$ cat src/rtl/return_address_stack_pkg.sv
`default_nettype none
// ============================================================================
// Module  : return_address_stack_pkg
// Brief   : Shared CPU constants, PC-source encodings and RAS operation codes.
// Revision: 1.0 - initial release
// ============================================================================
package return_address_stack_pkg;

  localparam int c_ras_depth = 8;
  localparam int c_ras_aw    = 32;

  // PC source select driven by the control unit into pcModule
  typedef enum logic [1:0] {
    PC_SRC_DFT = 2'd0,
    PC_SRC_RA  = 2'd1,
    PC_SRC_JMP = 2'd2,
    PC_SRC_BTA = 2'd3
  } pc_src_e;

  // One resolved stack action per clock edge
  typedef enum logic [2:0] {
    RAS_NOP          = 3'd0,
    RAS_REPLACE      = 3'd1,
    RAS_PUSH_ON_EMPTY = 3'd2,
    RAS_PUSH_REJECT  = 3'd3,
    RAS_PUSH         = 3'd4,
    RAS_POP_REJECT   = 3'd5,
    RAS_POP          = 3'd6
  } ras_op_e;

  function automatic int ras_count_width(input int depth);
    return $clog2(depth) + 1;
  endfunction

endpackage
`default_nettype wire

$ cat src/rtl/return_address_stack_if.sv
`default_nettype none
// ============================================================================
// Module  : return_address_stack_if
// Brief   : Call/return request and top-of-stack status bundle for the RAS.
// Revision: 1.0 - initial release
// ============================================================================
interface return_address_stack_if
  import return_address_stack_pkg::*;
#(
  parameter int DEPTH = c_ras_depth,
  parameter int AW    = c_ras_aw
);

  localparam int c_cw = ras_count_width(DEPTH);

  logic            push;
  logic [AW-1:0]   pushAddress;
  logic            pop;
  logic            clearErr;
  logic [AW-1:0]   returnAddress;
  logic [c_cw-1:0] count;
  logic            empty;
  logic            full;
  logic            overflow;
  logic            underflow;

  modport master (
    output push, pushAddress, pop, clearErr,
    input  returnAddress, count, empty, full, overflow, underflow
  );

  modport slave (
    input  push, pushAddress, pop, clearErr,
    output returnAddress, count, empty, full, overflow, underflow
  );

endinterface
`default_nettype wire

$ cat src/rtl/return_address_stack.sv
`default_nettype none
// ============================================================================
// Module  : return_address_stack
// Brief   : Return-address stack with sticky overflow/underflow; top-of-stack
//           is shown combinationally from registers for pcModule.
// Revision: 1.0 - initial release
// ============================================================================
module return_address_stack
  import return_address_stack_pkg::*;
#(
  parameter int DEPTH = c_ras_depth,
  parameter int AW    = c_ras_aw
) (
  input  wire logic             clock,
  input  wire logic             reset_n,
  return_address_stack_if.slave bus
);

  localparam int c_aiw = $clog2(DEPTH);
  localparam int c_cw  = ras_count_width(DEPTH);

  logic [AW-1:0]    r_entry [DEPTH];
  logic [c_cw-1:0]  r_count;
  logic             r_overflow;
  logic             r_underflow;

  logic             w_empty;
  logic             w_full;
  logic [c_aiw-1:0] w_top_idx;
  logic [c_aiw-1:0] w_next_idx;
  ras_op_e          w_op;
  logic             w_wr_en;
  logic [c_aiw-1:0] w_wr_idx;
  logic [c_cw-1:0]  w_count_nxt;
  logic             w_ovf_evt;
  logic             w_unf_evt;

  assign w_empty    = (r_count == '0);
  assign w_full     = (r_count == c_cw'(DEPTH));
  assign w_top_idx  = c_aiw'(r_count - c_cw'(1));
  assign w_next_idx = c_aiw'(r_count);

  // Resolve the request into exactly one action, pop/push priority included
  always_comb begin
    w_op = RAS_NOP;
    if (bus.push && bus.pop) begin
      w_op = w_empty ? RAS_PUSH_ON_EMPTY : RAS_REPLACE;
    end else if (bus.push) begin
      w_op = w_full ? RAS_PUSH_REJECT : RAS_PUSH;
    end else if (bus.pop) begin
      w_op = w_empty ? RAS_POP_REJECT : RAS_POP;
    end
  end

  always_comb begin
    w_wr_en     = 1'b0;
    w_wr_idx    = w_next_idx;
    w_count_nxt = r_count;
    w_ovf_evt   = 1'b0;
    w_unf_evt   = 1'b0;
    unique case (w_op)
      RAS_REPLACE: begin
        w_wr_en  = 1'b1;
        w_wr_idx = w_top_idx;
      end
      RAS_PUSH_ON_EMPTY: begin
        w_wr_en     = 1'b1;
        w_wr_idx    = '0;
        w_count_nxt = c_cw'(1);
        w_unf_evt   = 1'b1;
      end
      RAS_PUSH_REJECT: w_ovf_evt = 1'b1;
      RAS_PUSH: begin
        w_wr_en     = 1'b1;
        w_count_nxt = r_count + c_cw'(1);
      end
      RAS_POP_REJECT: w_unf_evt = 1'b1;
      // Vacated entry keeps its stale value; it is masked by the count
      RAS_POP: w_count_nxt = r_count - c_cw'(1);
      default: w_count_nxt = r_count;
    endcase
  end

  always_ff @(posedge clock or negedge reset_n) begin
    if (!reset_n) begin
      for (int i = 0; i < DEPTH; i++) begin
        r_entry[i] <= '0;
      end
    end else if (w_wr_en) begin
      r_entry[w_wr_idx] <= bus.pushAddress;
    end
  end

  // A new error event outranks a simultaneous clearErr
  always_ff @(posedge clock or negedge reset_n) begin
    if (!reset_n) begin
      r_count     <= '0;
      r_overflow  <= 1'b0;
      r_underflow <= 1'b0;
    end else begin
      r_count     <= w_count_nxt;
      r_overflow  <= w_ovf_evt | (r_overflow  & ~bus.clearErr);
      r_underflow <= w_unf_evt | (r_underflow & ~bus.clearErr);
    end
  end

  assign bus.returnAddress = w_empty ? '0 : r_entry[w_top_idx];
  assign bus.count         = r_count;
  assign bus.empty         = w_empty;
  assign bus.full          = w_full;
  assign bus.overflow      = r_overflow;
  assign bus.underflow     = r_underflow;

endmodule
`default_nettype wire

$ cat src/flat_wrapper.sv
// flat-port wrapper written by rule: the top's interface ports become plain ports
module return_address_stack_flat import return_address_stack_pkg::*;
#(
  parameter int DEPTH = c_ras_depth,
  parameter int AW    = c_ras_aw
)
  (clock, reset_n, bus_push, bus_pushAddress, bus_pop, bus_clearErr, bus_returnAddress, bus_count, bus_empty, bus_full, bus_overflow, bus_underflow);
  return_address_stack_if #(.DEPTH(DEPTH), .AW(AW)) bus_i ();
  input  wire logic clock;
  input  wire logic reset_n;
  input wire logic [$bits(bus_i.push)-1:0] bus_push;
  input wire logic [$bits(bus_i.pushAddress)-1:0] bus_pushAddress;
  input wire logic [$bits(bus_i.pop)-1:0] bus_pop;
  input wire logic [$bits(bus_i.clearErr)-1:0] bus_clearErr;
  output wire logic [$bits(bus_i.returnAddress)-1:0] bus_returnAddress;
  output wire logic [$bits(bus_i.count)-1:0] bus_count;
  output wire logic [$bits(bus_i.empty)-1:0] bus_empty;
  output wire logic [$bits(bus_i.full)-1:0] bus_full;
  output wire logic [$bits(bus_i.overflow)-1:0] bus_overflow;
  output wire logic [$bits(bus_i.underflow)-1:0] bus_underflow;
  assign bus_i.push = bus_push;
  assign bus_i.pushAddress = bus_pushAddress;
  assign bus_i.pop = bus_pop;
  assign bus_i.clearErr = bus_clearErr;
  assign bus_returnAddress = bus_i.returnAddress;
  assign bus_count = bus_i.count;
  assign bus_empty = bus_i.empty;
  assign bus_full = bus_i.full;
  assign bus_overflow = bus_i.overflow;
  assign bus_underflow = bus_i.underflow;
  return_address_stack #(.DEPTH(DEPTH), .AW(AW)) u_core (.clock(clock), .reset_n(reset_n), .bus(bus_i));
endmodule
$ cat config.mk
export PLATFORM = asap7
export DESIGN_NAME = return_address_stack_flat
export DESIGN_NICKNAME = d
export VERILOG_FILES = /design/src/rtl/return_address_stack_pkg.sv /design/src/rtl/return_address_stack_if.sv /design/src/rtl/return_address_stack.sv /design/src/flat_wrapper.sv
export SDC_FILE = /design/constraint.sdc
export NUM_CORES = 1
export LEC_CHECK = 0
export BUFFER_PORTS_ARGS = -buffer_cell BUFx4_ASAP7_75t_R
export CORE_ASPECT_RATIO = 1.75
export CORE_MARGIN = 1.2
export CORE_UTILIZATION = 55
export CORNER = BC
export CTS_CLUSTER_DIAMETER = 30
export DETAILED_ROUTE_END_ITERATION = 8
export PLACE_DENSITY = 0.75
export REMOVE_ABC_BUFFERS = 1
export SYNTH_ARGS = -nofsm -noshare
export SYNTH_HDL_FRONTEND = slang
export SYNTH_SLANG_ARGS = --single-unit
$ cat constraint.sdc
# times in ps, capacitances in fF
create_clock -name clock -period 250 [get_ports clock]
set_clock_uncertainty 10 [all_clocks]
set_input_delay 50 -clock clock [delete_from_list [all_inputs] [get_ports clock]]
set_output_delay 50 -clock clock [all_outputs]
set_load 1 [all_outputs]
======== After elaboration in Yosys (flattened, before gate mapping) ========
Cells that the tools add are included.
word-level totals
  latch bits .............................. 0
  memories kept ........................... 0
  ROM bits ................................ 0
  output and inout bits ................... 40
  flip-flop bits (word level) ............. 262
  RAM bits ................................ 0
  bits of input ports ..................... 37
operators by class
  bitwise operators ....................... 7
  $add $sub $neg .......................... 2
  magnitude comparators ................... 3
  equal/unequal tests ..................... 7
  $mul .................................... 0
  reductions and logical operators ........ 6
  mux-type cells .......................... 18
  shifts and indexed selects .............. 0
  divide/modulo/power cells ............... 0
operators by type and width
  cell                 number
  $bwmux 256           1
  $mux 32              4
  $bmux 32 s3          1
  $demux 32 s3         1
  $mux 3               4
  $pmux 4 s3           1
  $eq 3x3->1 const B   3
  $ge 4x4->1 const B   2
  $not 3->4            2
  $eq 3x2->1 const B   2
  $pmux 3 s2           1
  $add 4x1->4 const B  1
  $eq 4x4->1 const B   1
  $logic_not 4->1      1
  $lt 4x1->1 const B   1
  $mux 2               2
  $sub 4x1->4 const B  1
  $eq 3x1->1 const B   1
  $mux 1               3
  $reduce_bool 3->1    1
  $reduce_or 3->1      1
  $and 1x1->1          2
  $logic_and 1x1->1    2
  $or 1x1->1           2
  2 further kinds      2

======== Logic depth before layout (Yosys ltp) ========
Gate-level depths: netlist of run 1.
  word-level depth ........................ 13
  gate-level depth with buffers ........... 8

======== Least setup slack after synthesis of run 1 ========
Ideal clock, no wire load.
  kind .................................... flip-flop to output port
  start ................................... register u_core.r_count[1] (netlist: u_core.bus.count[1])
  end ..................................... output bus_returnAddress[16]
  stages on the path, launching flop included .. 7
  arrival ................................. 176.7 ps
  setup slack ............................. 13.3 ps
  buffers on the path ..................... 2
  cell sequence ........................... DFFASRHQNx1 BUFx4f BUFx2 AND2x2 AO21x1 AO222x2 NOR2x1
on the way
  word-level cells in the longest chain between the ends .. 6
  elaborated cells on any way between the ends .. 7
  those cells by class .................... add/sub: 1; mux: 4; bitwise: 1; reduce/logical: 1
ends and longest elaborated chain
  what                                         RTL line                     source
  from (decl)                                  return_address_stack.sv:23   logic [c_cw-1:0] r_count;
  from (signal assigned)                       return_address_stack.sv:101  r_count <= w_count_nxt;
  $sub 4x1->4                                  return_address_stack.sv:40   assign w_top_idx = c_aiw'(r_count - c_cw'(1));
  $not 3->4 (not written as such)              return_address_stack.sv:107  assign bus.returnAddress = w_empty ? '0 : r_entry[w_top_idx];
  $bmux 32 s3                                  return_address_stack.sv:107
  $mux 32 (not written as such) (2 in series)  return_address_stack.sv:107
  $mux 32 *                                    return_address_stack.sv:107
  to (decl)                                    flat_wrapper.sv:15           output wire logic [$bits(bus_i.returnAddress)-1:0] bus_returnAddress;
Every way passes the cells marked *; elsewhere a longest branch is shown, timed or not. The select of a mux whose other input is x is not followed.

======== Final worst setup path of run 1 ========
  start ................................... register u_core.r_count[1] (netlist: u_core.bus.count[1])
  end ..................................... output bus_returnAddress[25]
The elaborated chain is that of the path after synthesis.

==> results of run 1 <==
## state kept, by name, summed over array words and instances, names as in the netlist
name,flops
u_core.r_entry,256
u_core.bus.underflow,1
u_core.bus.count,4
u_core.bus.overflow,1
## per-layer routing
| layer | vias up | global-route usage (%) | wire (um) | part of all wire, % |
|---|---|---|---|---|
| M1 | 5132 | - | - | - |
| M2 | 8328 | 25.9 | 1530 | 31 |
| M3 | 1164 | 27.7 | 2710 | 55 |
| M4 | 96 | 1.62 | 583 | 12 |
| M5 | 0 | 2.07 | 109 | 2.2 |
| M6 | 0 | 0 | 0 | 0 |
| M7 | - | 0 | 0 | 0 |
## synth_stat cells (2+ instances only)
library cell	instances
DFFASRHQNx1	262
AND2x4	2
BUFx6f	16
OA21x2	103
INVx1	134
AO21x2	20
BUFx4f	9
AO222x2	28
NOR2x1	120
NAND2x1	43
XNOR2x2	2
AO211x2	64
AO32x1	5
OAI22x1	3
NOR3x1	2
OR2x2	2
BUFx12f	13
AOI21x1	3
OR4x1	4
OAI21x1	5
BUFx2	89
INVx2	3
AO221x1	29
OR3x1	3
OA211x2	5
AND3x1	77
AO21x1	199
BUFx3	25
AO22x1	28
AND4x1	3
AND2x2	70
OR3x2	2
AOI22x1	3
## repair_timing
item	in CTS	in global routing
hold endpoints to repair	128	2
pin swaps	33	36
setup buffers	4	5
endpoints found under the setup margin	35	52
cloned	5	2
resized for setup	68	46
hold buffers	34	1
## power by group through the flow
stage	combinational [mW]	clock [mW]	sequential, mW
floorplan	3.43	0	3.29
global placement	4.75	0	3.24
detailed placement	4.78	0	3.25
CTS	5.09	1.14	3.23
global route	5.43	1.18	3.28
finish	5.24	1.14	3.24
## worst max path at each step
stage                     depth (start not counted)                         endpoint                            start
after CTS                                         7            bus_returnAddress[27]  u_core.bus.count[1]$_DFFE_PN0P_
after floorplan                                   4  u_core.r_entry[192]$_DFFE_PN0P_  u_core.bus.count[1]$_DFFE_PN0P_
after detailed placement                          7             bus_returnAddress[4]  u_core.bus.count[1]$_DFFE_PN0P_
after global routing                              8            bus_returnAddress[25]  u_core.bus.count[1]$_DFFE_PN0P_
final                                             8            bus_returnAddress[25]  u_core.bus.count[1]$_DFFE_PN0P_
after global placement                            7             bus_returnAddress[1]  u_core.bus.count[1]$_DFFE_PN0P_
## metrics by stage
stage	worst slack [ps]	utilization (%)
final	-68.1	64.5
after global routing	-74.0	64.5
after CTS	-64.9	64.1
after detailed placement	-0.220	60.9
after global placement	0.782	60.9
after floorplan	-331	-
## cells by family after synthesis
kind of cell	share of synthesized area, %
simple gates	13.9
flops	46.8
xor+xnor	0.391
buf+inv	10.2
compound gates	28.7
other cells	0.0206
## final cells by class
cell class	count	share of cell area [%]
Tap cell	190	2.26
Sequential cell	262	40.5
Timing Repair Buffer	208	9.43
Clock inverter	5	0.179
Clock buffer	19	2.08
Multi-Input combinational cell	834	38.3
Inverter	138	2.51
Tie cell	262	4.68
==> impl_results.md, run 1 <==
- Multi-input gate area: around 94 um^2
- Class of the worst hold path: in -> reg
- Worst setup margin: -68.1 ps
- Max-Cap Viols: 0
- Crit share post-route: 127%
- Power share of the sequential group: around 34%
- Crit-path max cell delay: 46 ps
- Synthesized instance count: roughly 1400
- Worst-path clk slew: 15 ps
- Post-route cell area: between 200 and 250 um^2
- Sequential Area: between 90 and 100 um^2
- Yosys top cell by area: DFFASRHQNx1
- Slowest-stage cell, CP: DFFASRHQNx1
- First-pass GRT wire length: ~7.5 mm
- Clock power frac: about an eighth
- Critical R2R Launch: u_core.bus.count[1]$_DFFE_PN0P_
- Routability cong.: 0.571
- Synth top area cells: DFFASRHQNx1, AO21x1, AO211x2, OA21x2, NOR2x1
- RSZ-0062 raised after global routing: true
- Setup crit end kind: output port
- Largest net degree at the start of global routing: slightly below 50
- Final Hold Vio Count: 0
- Root Buffer: BUFx8
- Async SR Flop Fraction: 100%
- Slew HR: between 60% and 70%
- Leakage Power: 121 nW
- Clock Latency Late Sink: ~64 ps
- GRT Overall Usage: 11.9%
- CP dominant cell by count: BUFx6f
- Crit path time final: between 300 and 400 ps
- Max Clk Rate: about 3100 MHz
- Delay-heaviest family, CP: buffers and inverters
- Initial Util: a little under three fifths
- Failing checks: setup timing
- Die Area: 490 um^2
- Via density: ~7.7
- Io pins: between 70 and 80
- Die Wd: between 15 and 20 um
- Placed Area: between 200 and 250 um^2
- Worst r2r dst: u_core.r_entry[205]$_DFFE_PN0P_
- Area Overhead vs Synth: 15.4%
- Number of global-route vias before repair: 13500
- Row count: 95
- Vias: 14700
- H-tree levels: 1
- Crit-path max FO: 10
- Hold depth: 2
- R2R depth: 7
- Worst vdd ir: 15.8 mV
- Core area: around 380 um^2
- Filler cell count: about 2000
- Diodes inserted: 0
- Syn Area/Cell: 0.153 um^2
- Post-synth top area share: between 40% and 50%
- Clock tree sinks: between 200 and 300
- Synth Flop Type: DFFASRHQNx1
- Synth warnings: 1
- #FFs+latches synth: 262
- CTS tree: built
- Setup_tns: -2086 ps
- Status: complete, but fails checks
- Worst setup path category: reg -> out
- Clock Tree Buf Depth: 3
- CTS buffer count: 14
- Worst R2R Setup Slack: around 6.2 ps
- Layout cell share with drive strength beyond 1: between 30% and 40%
- Seq/Total Area, Yosys: a little under half
- Final Max Tran Viols: 0
- NetSw: about 3.4 mW
- PD cells: 39300 nW/um^2
- Critical Path AT: between 200 and 300 ps
- Overflow after GRT: 0
- Final Setup Violations: 35
- Switching share of power: between 30% and 40%
- Final Power: just under 10 mW
- Startpoint type of the worst setup path: register
- Min-Delay Startpoint: bus_pop
- Most frequent cells in the layout: DFFASRHQNx1, TIEHIx1, AO21x1, INVx1, NOR2x1
- Placed Cells incl. Taps: between 1500 and 2000
- Comb pwr share: 54.5%
- Critical Path RT: between 150 and 200 ps
- Wirelength per Cell: approximately 2.6 um
- First-pass DRT Iterations: 4
- DR iter-0 viols: around 370
- Fin Hold WS: ~4.3 ps
- Antenna Nets Post-Route: 0
- Measured slew at the worst slew-check pin: about 97 ps
- DRC viols: 0
- NumNets Final: approximately 1800
- IO buf count: 76
- Library cells used by synthesis: 43
- Dpl hpwl: 3.11 mm
- Worst path bufs/invs: 4
- Hold endpoint: u_core.bus.underflow$_DFF_PN0_
- Pint: 6.22 mW
- Non-Filler Instances: 1918
- Die height: between 20 and 30 um
- Netlist Area Pre-Place: ~210 um^2
- Crit-path cells: BUFx6f -> BUFx4f -> NOR2x2 -> BUFx6f -> AO22x1 -> AO221x1 -> NOR2x1 -> BUFx4
- Total wire length: 4.93 mm
Note: power is estimated with default switching activity, not from simulation.
==> inputs of run 2 (changes only) <==
Settings changed: SKIP_CTS_REPAIR_TIMING set to 1.
==> run 2 against run 1 <==
  * The flow still finishes with violations (setup timing)
  * Register-to-register slack improved by 3 ps
  * First-iteration DRC count rose by 3.5%
  * Combinational power fell by 2%
  * Largest power group unchanged
==> impl_results.md, run 2 (same netlist as run 1, synthesis figures left out) <==
- Worst path bufs/invs: 3
- IO buf count: 76
- Via density: approximately 7.7
- Core area: around 380 um^2
- First-pass DRT Iterations: 4
- Worst R2R Setup Slack: about 9 ps
- Power share of the sequential group: between 30% and 40%
- Delay-heaviest family, CP: flip-flops
- Critical Path RT: between 150 and 200 ps
- Crit-path max cell delay: 46 ps
- H-tree levels: 1
- Startpoint type of the worst setup path: register
- Initial Util: ~56%
- Final Hold Vio Count: 0
- Comb pwr share: between 50% and 60%
- Clock Latency Late Sink: between 60 and 70 ps
- Total wire length: between 4 and 5 mm
- Hold depth: 2
- Max Clk Rate: between 3000 and 4000 MHz
- Antenna Nets Post-Route: 0
- Root Buffer: BUFx8
- CTS buffer count: 14
- Die height: 28.4 um
- Crit path time final: ~320 ps
- Filler cell count: approximately 2000
- Crit-path max FO: 7
- NetSw: between 3 and 4 mW
- Setup_tns: -2107 ps
- Non-Filler Instances: about 1900
- Fin Hold WS: around 4.1 ps
- PD cells: ~39000 nW/um^2
- Setup crit end kind: output port
- Pint: 6.15 mW
- Die Wd: approximately 17 um
- Io pins: between 70 and 80
- Largest net degree at the start of global routing: 49
- Biggest register: u_core.r_entry
- NumNets Final: 1755
- Failing checks: setup timing
- Min-Delay Startpoint: bus_pop
- Clock Tree Buf Depth: 3
- Clock power frac: between 10% and 20%
- Slowest-stage cell, CP: DFFASRHQNx1
- DRC viols: 0
- RSZ-0062 raised after global routing: true
- Max reg flops: roughly 260
- Final core occ: 64.1%
- Worst setup path category: reg -> out
- Number of global-route vias before repair: 13200
- Hold endpoint: u_core.bus.underflow$_DFF_PN0_
- Crit share post-route: 126%
- Leakage Power: approximately 120 nW
- CP dominant cell by count: BUFx6f
- Routability cong.: 0.571
- Wirelength per Cell: between 2 and 3 um
- Worst vdd ir: between 15 and 20 mV
- Overflow after GRT: 0
- Most frequent cells in the layout: DFFASRHQNx1, TIEHIx1, AO21x1, INVx1, NOR2x1
- Final Setup Violations: 35
- Crit-path cells: BUFx6f -> BUFx6f -> AND2x4 -> XNOR2x2 -> OR4x1 -> OA211x2 -> BUFx6f
- GRT Overall Usage: a little under an eighth
- Status: complete, but fails checks
- Worst path depth: 7
- Die Area: 490 um^2
- Placed Cells incl. Taps: about 1800
- Slew HR: between 60% and 70%
- Measured slew at the worst slew-check pin: 98.7 ps
- Critical Path AT: 256 ps
- Diodes inserted: 0
- Final Max Tran Viols: 0
- R2R depth: 7
- Switching share of power: a little over a third
- Post-route cell area: about 240 um^2
- Worst setup margin: -65.5 ps
- Critical R2R Launch: u_core.bus.count[1]$_DFFE_PN0P_
- Max-Cap Viols: 0
- CTS tree: built
- Worst-path clk slew: ~15 ps
- Layout cell share with drive strength beyond 1: approximately a third
- DR iter-0 viols: slightly below 400
- Worst r2r dst: u_core.r_entry[219]$_DFFE_PN0P_
- Dpl hpwl: 3.11 mm
- First-pass GRT wire length: approximately 7.3 mm
- Row count: 95
- Vias: between 10000 and 15000
- Class of the worst hold path: in -> reg
- Placed Area: around 230 um^2
- Clock tree sinks: ~260
- Area Overhead vs Synth: 14.6%
## run 2: area by class of cell
cell class                      instances  area [um^2]  share of cell area, %
Clock buffer                           19         5.09                   2.09
Tie cell                              262         11.5                   4.71
Inverter                              138         6.12                   2.52
Clock inverter                          5        0.437                  0.180
Timing Repair Buffer                  206         22.0                   9.03
Tap cell                              190         5.54                   2.28
Multi-Input combinational cell        834         93.4                   38.4
Sequential cell                       262         99.3                   40.8
## run 2: worst max path at each step
stage	slack (ps)	from	endpoint
floorplan	-331	u_core.bus.count[1]$_DFFE_PN0P_	u_core.r_entry[192]$_DFFE_PN0P_
global placement	0.8	u_core.bus.count[1]$_DFFE_PN0P_	bus_returnAddress[1]
detailed placement	-0.2	u_core.bus.count[1]$_DFFE_PN0P_	bus_returnAddress[4]
CTS	-69	u_core.bus.count[1]$_DFFE_PN0P_	bus_returnAddress[22]
global route	-74	u_core.bus.count[1]$_DFFE_PN0P_	bus_returnAddress[22]
finish	-66	u_core.bus.count[1]$_DFFE_PN0P_	bus_returnAddress[23]
## run 2: power by group through the flow
stage	Clock (mW)	Sequential, mW	Combinational, mW
after floorplan	0	3.29	3.43
after global placement	0	3.24	4.75
after detailed placement	0	3.25	4.78
after CTS	1.14	3.22	4.80
after global routing	1.18	3.28	5.32
final	1.14	3.24	5.14
## run 2: metrics by stage
stage               power [mW]  worst slack [ps]
detailed placement        8.03            -0.220
CTS                       9.16             -68.6
floorplan                 6.73              -331
global route              9.78             -74.1
global placement          7.99             0.782
finish                    9.52             -65.5
## run 2: layer usage
layer	global-route usage [%]	routed length (um)	vias to the layer above
M1	-	-	5127
M2	25.2	1530	8386
M3	26.8	2690	1083
M4	1.68	580	83
M5	2.00	86	2
M6	0	0	2
M7	0	3	-
## run 2: worst reg2reg max path, delay by kind of cell, from the launching register on
family / cells / stage delay (ps)
buf+inv: 4 / 82
compound gates: 2 / 58
simple gates: 1 / 30
flops: 1 / 47
==> inputs of run 3 (changes only) <==
Settings changed: CORE_UTILIZATION 55 to 50, PLACE_DENSITY 0.75 to 0.69.
==> run 3 against run 2 <==
  * The run still ends with setup timing unresolved
  * First-iteration DRC count is 6.7% lower
  * Flip-flop and latch count is the same
  * Die area increased by 8.9%
  * Maximum frequency down 1.3%
  * Cell count up 0.63%
  * Clock-buffer cell count is 2 higher
  * Core utilization decreased by 6.0 points
  * Via count down 1.7%
  * Sequential power hardly changed
  * Non-clock buffer count increased by 3
  * Global-route usage decreased by 0.80 points
  * Highest routed layer is now M6
==> impl_results.md, run 3 (same netlist as run 1, synthesis figures left out) <==
- Placed Cells incl. Taps: 1861
- Worst vdd ir: approximately 13 mV
- Largest net degree at the start of global routing: 44
- DR iter-0 viols: 360
- CP dominant cell by count: BUFx6f
- Setup crit end kind: output port
- Final Power: around 9.4 mW
- Leakage Power: 118 nW
- Critical Path AT: between 200 and 300 ps
- Clock Tree Buf Depth: 3
- Crit-path max cell delay: 48 ps
- Final Max Tran Viols: 0
- Number of global-route vias before repair: 13000
- M2 wire length: 1.61 mm
- Antenna Nets Post-Route: 0
- M3 wire length: approximately 2.7 mm
- Routability cong.: about 0.56
- Root Buffer: BUFx8
- CTS tree: built
- DRC viols: 0
- Crit-path max FO: 10
- Diodes inserted: 0
- GRT Overall Usage: 10.7%
- Slew HR: about 56%
- Wirelength per Cell: approximately 2.5 um
- Area Overhead vs Synth: 14.6%
- Final Setup Violations: 45
- PD cells: 38800 nW/um^2
- Clock Latency Late Sink: about 65 ps
- Initial Util: between 50 and 60%
- H-tree levels: 1
- Class of the worst hold path: in -> reg
- Post-route cell area: roughly 240 um^2
- Vias: about 14000
- Filler cell count: ~2200
- Die Wd: roughly 18 um
- IO buf count: 76
- Crit path time final: roughly 320 ps
- Max Clk Rate: 3130 MHz
- Startpoint type of the worst setup path: register
- Core area: 418 um^2
- Worst-path clk slew: 15 ps
- NumNets Final: about 1800
- CTS buffer count: 14
- First-pass GRT wire length: between 7 and 8 mm
- Die Area: roughly 530 um^2
- Multi-input gate area: just over 90 um^2
- Measured slew at the worst slew-check pin: about 140 ps
- Status: complete, but fails checks
- Worst setup path category: reg -> out
- Crit-path cells: BUFx6f -> BUFx6f -> NOR2x2 -> BUFx6f -> AO22x1 -> AO221x1 -> NOR2x1 -> BUFx4
- Total wire length: 4.90 mm
- Max reg flops: 256
- Layout cell share with drive strength beyond 1: 31.8%
- Final Hold Vio Count: 0
- Overflow after GRT: 0
- Crit share post-route: 128%
- Critical Path RT: 190 ps
- Clock tree sinks: about 260
- Dpl hpwl: 3.23 mm
- Max-Cap Viols: 0
- Worst setup margin: -69.8 ps
- Die height: around 30 um
- Slowest-stage cell, CP: DFFASRHQNx1
- RSZ-0062 raised after global routing: true
- Most frequent cells in the layout: DFFASRHQNx1, TIEHIx1, AO21x1, INVx1, NOR2x1
- Non-Filler Instances: roughly 1900
- Failing checks: setup timing
- Biggest register: u_core.r_entry
- Sequential Area: around 99 um^2
- Via density: roughly 7.5
- First-pass DRT Iterations: 4
- M4 WL post-DR: around 510 um
- Placed Area: 232 um^2
- Io pins: between 70 and 80
- Row count: 100
-- run 3: changes by cell type in the layout (fill, tap and decap cells not counted), moves of 3 or more --
cell and delta:
AO22x1 +4, AND2x4 -12, AO22x2 -4, BUFx12f +3, AND2x2 +13
-- run 3: metal layers --
metal  global-route usage, %  share of wire, %  vias to the layer above
M7                         0                 0                        -
M6                         0             0.061                        0
M5                      1.77               1.9                        2
M4                      1.54                10                       71
M3                      24.5                55                      948
M2                      24.1                33                     8287
M1                         -                 -                     5131
-- run 3: area by class of cell --
type	count	share of cell area (%)
Sequential cell	262	40.8
Multi-Input combinational cell	833	38.1
Tap cell	200	2.40
Timing Repair Buffer	209	9.22
Clock buffer	21	2.17
Tie cell	262	4.71
Inverter	138	2.53
Clock inverter	3	0.0959
-- run 3: stage by stage --
stage               util [%]  hold slack (ps)  setup TNS (ps)  setup slack [ps]
floorplan                  -             23.1          -64310              -331
global placement        55.3             36.4               0              2.54
detailed placement      55.3             37.2               0              3.42
CTS                     56.7            -23.4           -2204             -68.6
global route            58.2           0.0733           -2374             -75.0
finish                  58.2             2.02           -2250             -69.8
-- run 3: power by group --
part	switching [mW]	internal (mW)
Combinational	2.26	2.82
Clock	0.551	0.589
Sequential	0.509	2.72
Total	3.32	6.12
-- run 3: worst max-delay path: cells and delay by family, from the launching register on --
family	cells	cell delay [ps]
AND/OR/NAND/NOR	2	21
AO/OA/AOI/OAI	2	43
buffers and inverters	4	77
flip-flops	1	48
-- run 3: final timing paths --
kind                                                   end  depth (start not counted)                       startpoint  slack (ps)
min reg2reg                  u_core.bus.overflow$_DFF_PN0_                          2    u_core.bus.overflow$_DFF_PN0_          37
max                                  bus_returnAddress[26]                          8  u_core.bus.count[1]$_DFFE_PN0P_         -70
min in group asynchronous   u_core.r_entry[88]$_DFFE_PN0P_                          3                          reset_n           7
max in group asynchronous  u_core.r_entry[227]$_DFFE_PN0P_                          4                          reset_n         155
max reg2reg                u_core.r_entry[150]$_DFFE_PN0P_                          8  u_core.bus.count[0]$_DFFE_PN0P_         -10
min                        u_core.r_entry[115]$_DFFE_PN0P_                          2              bus_pushAddress[19]           2
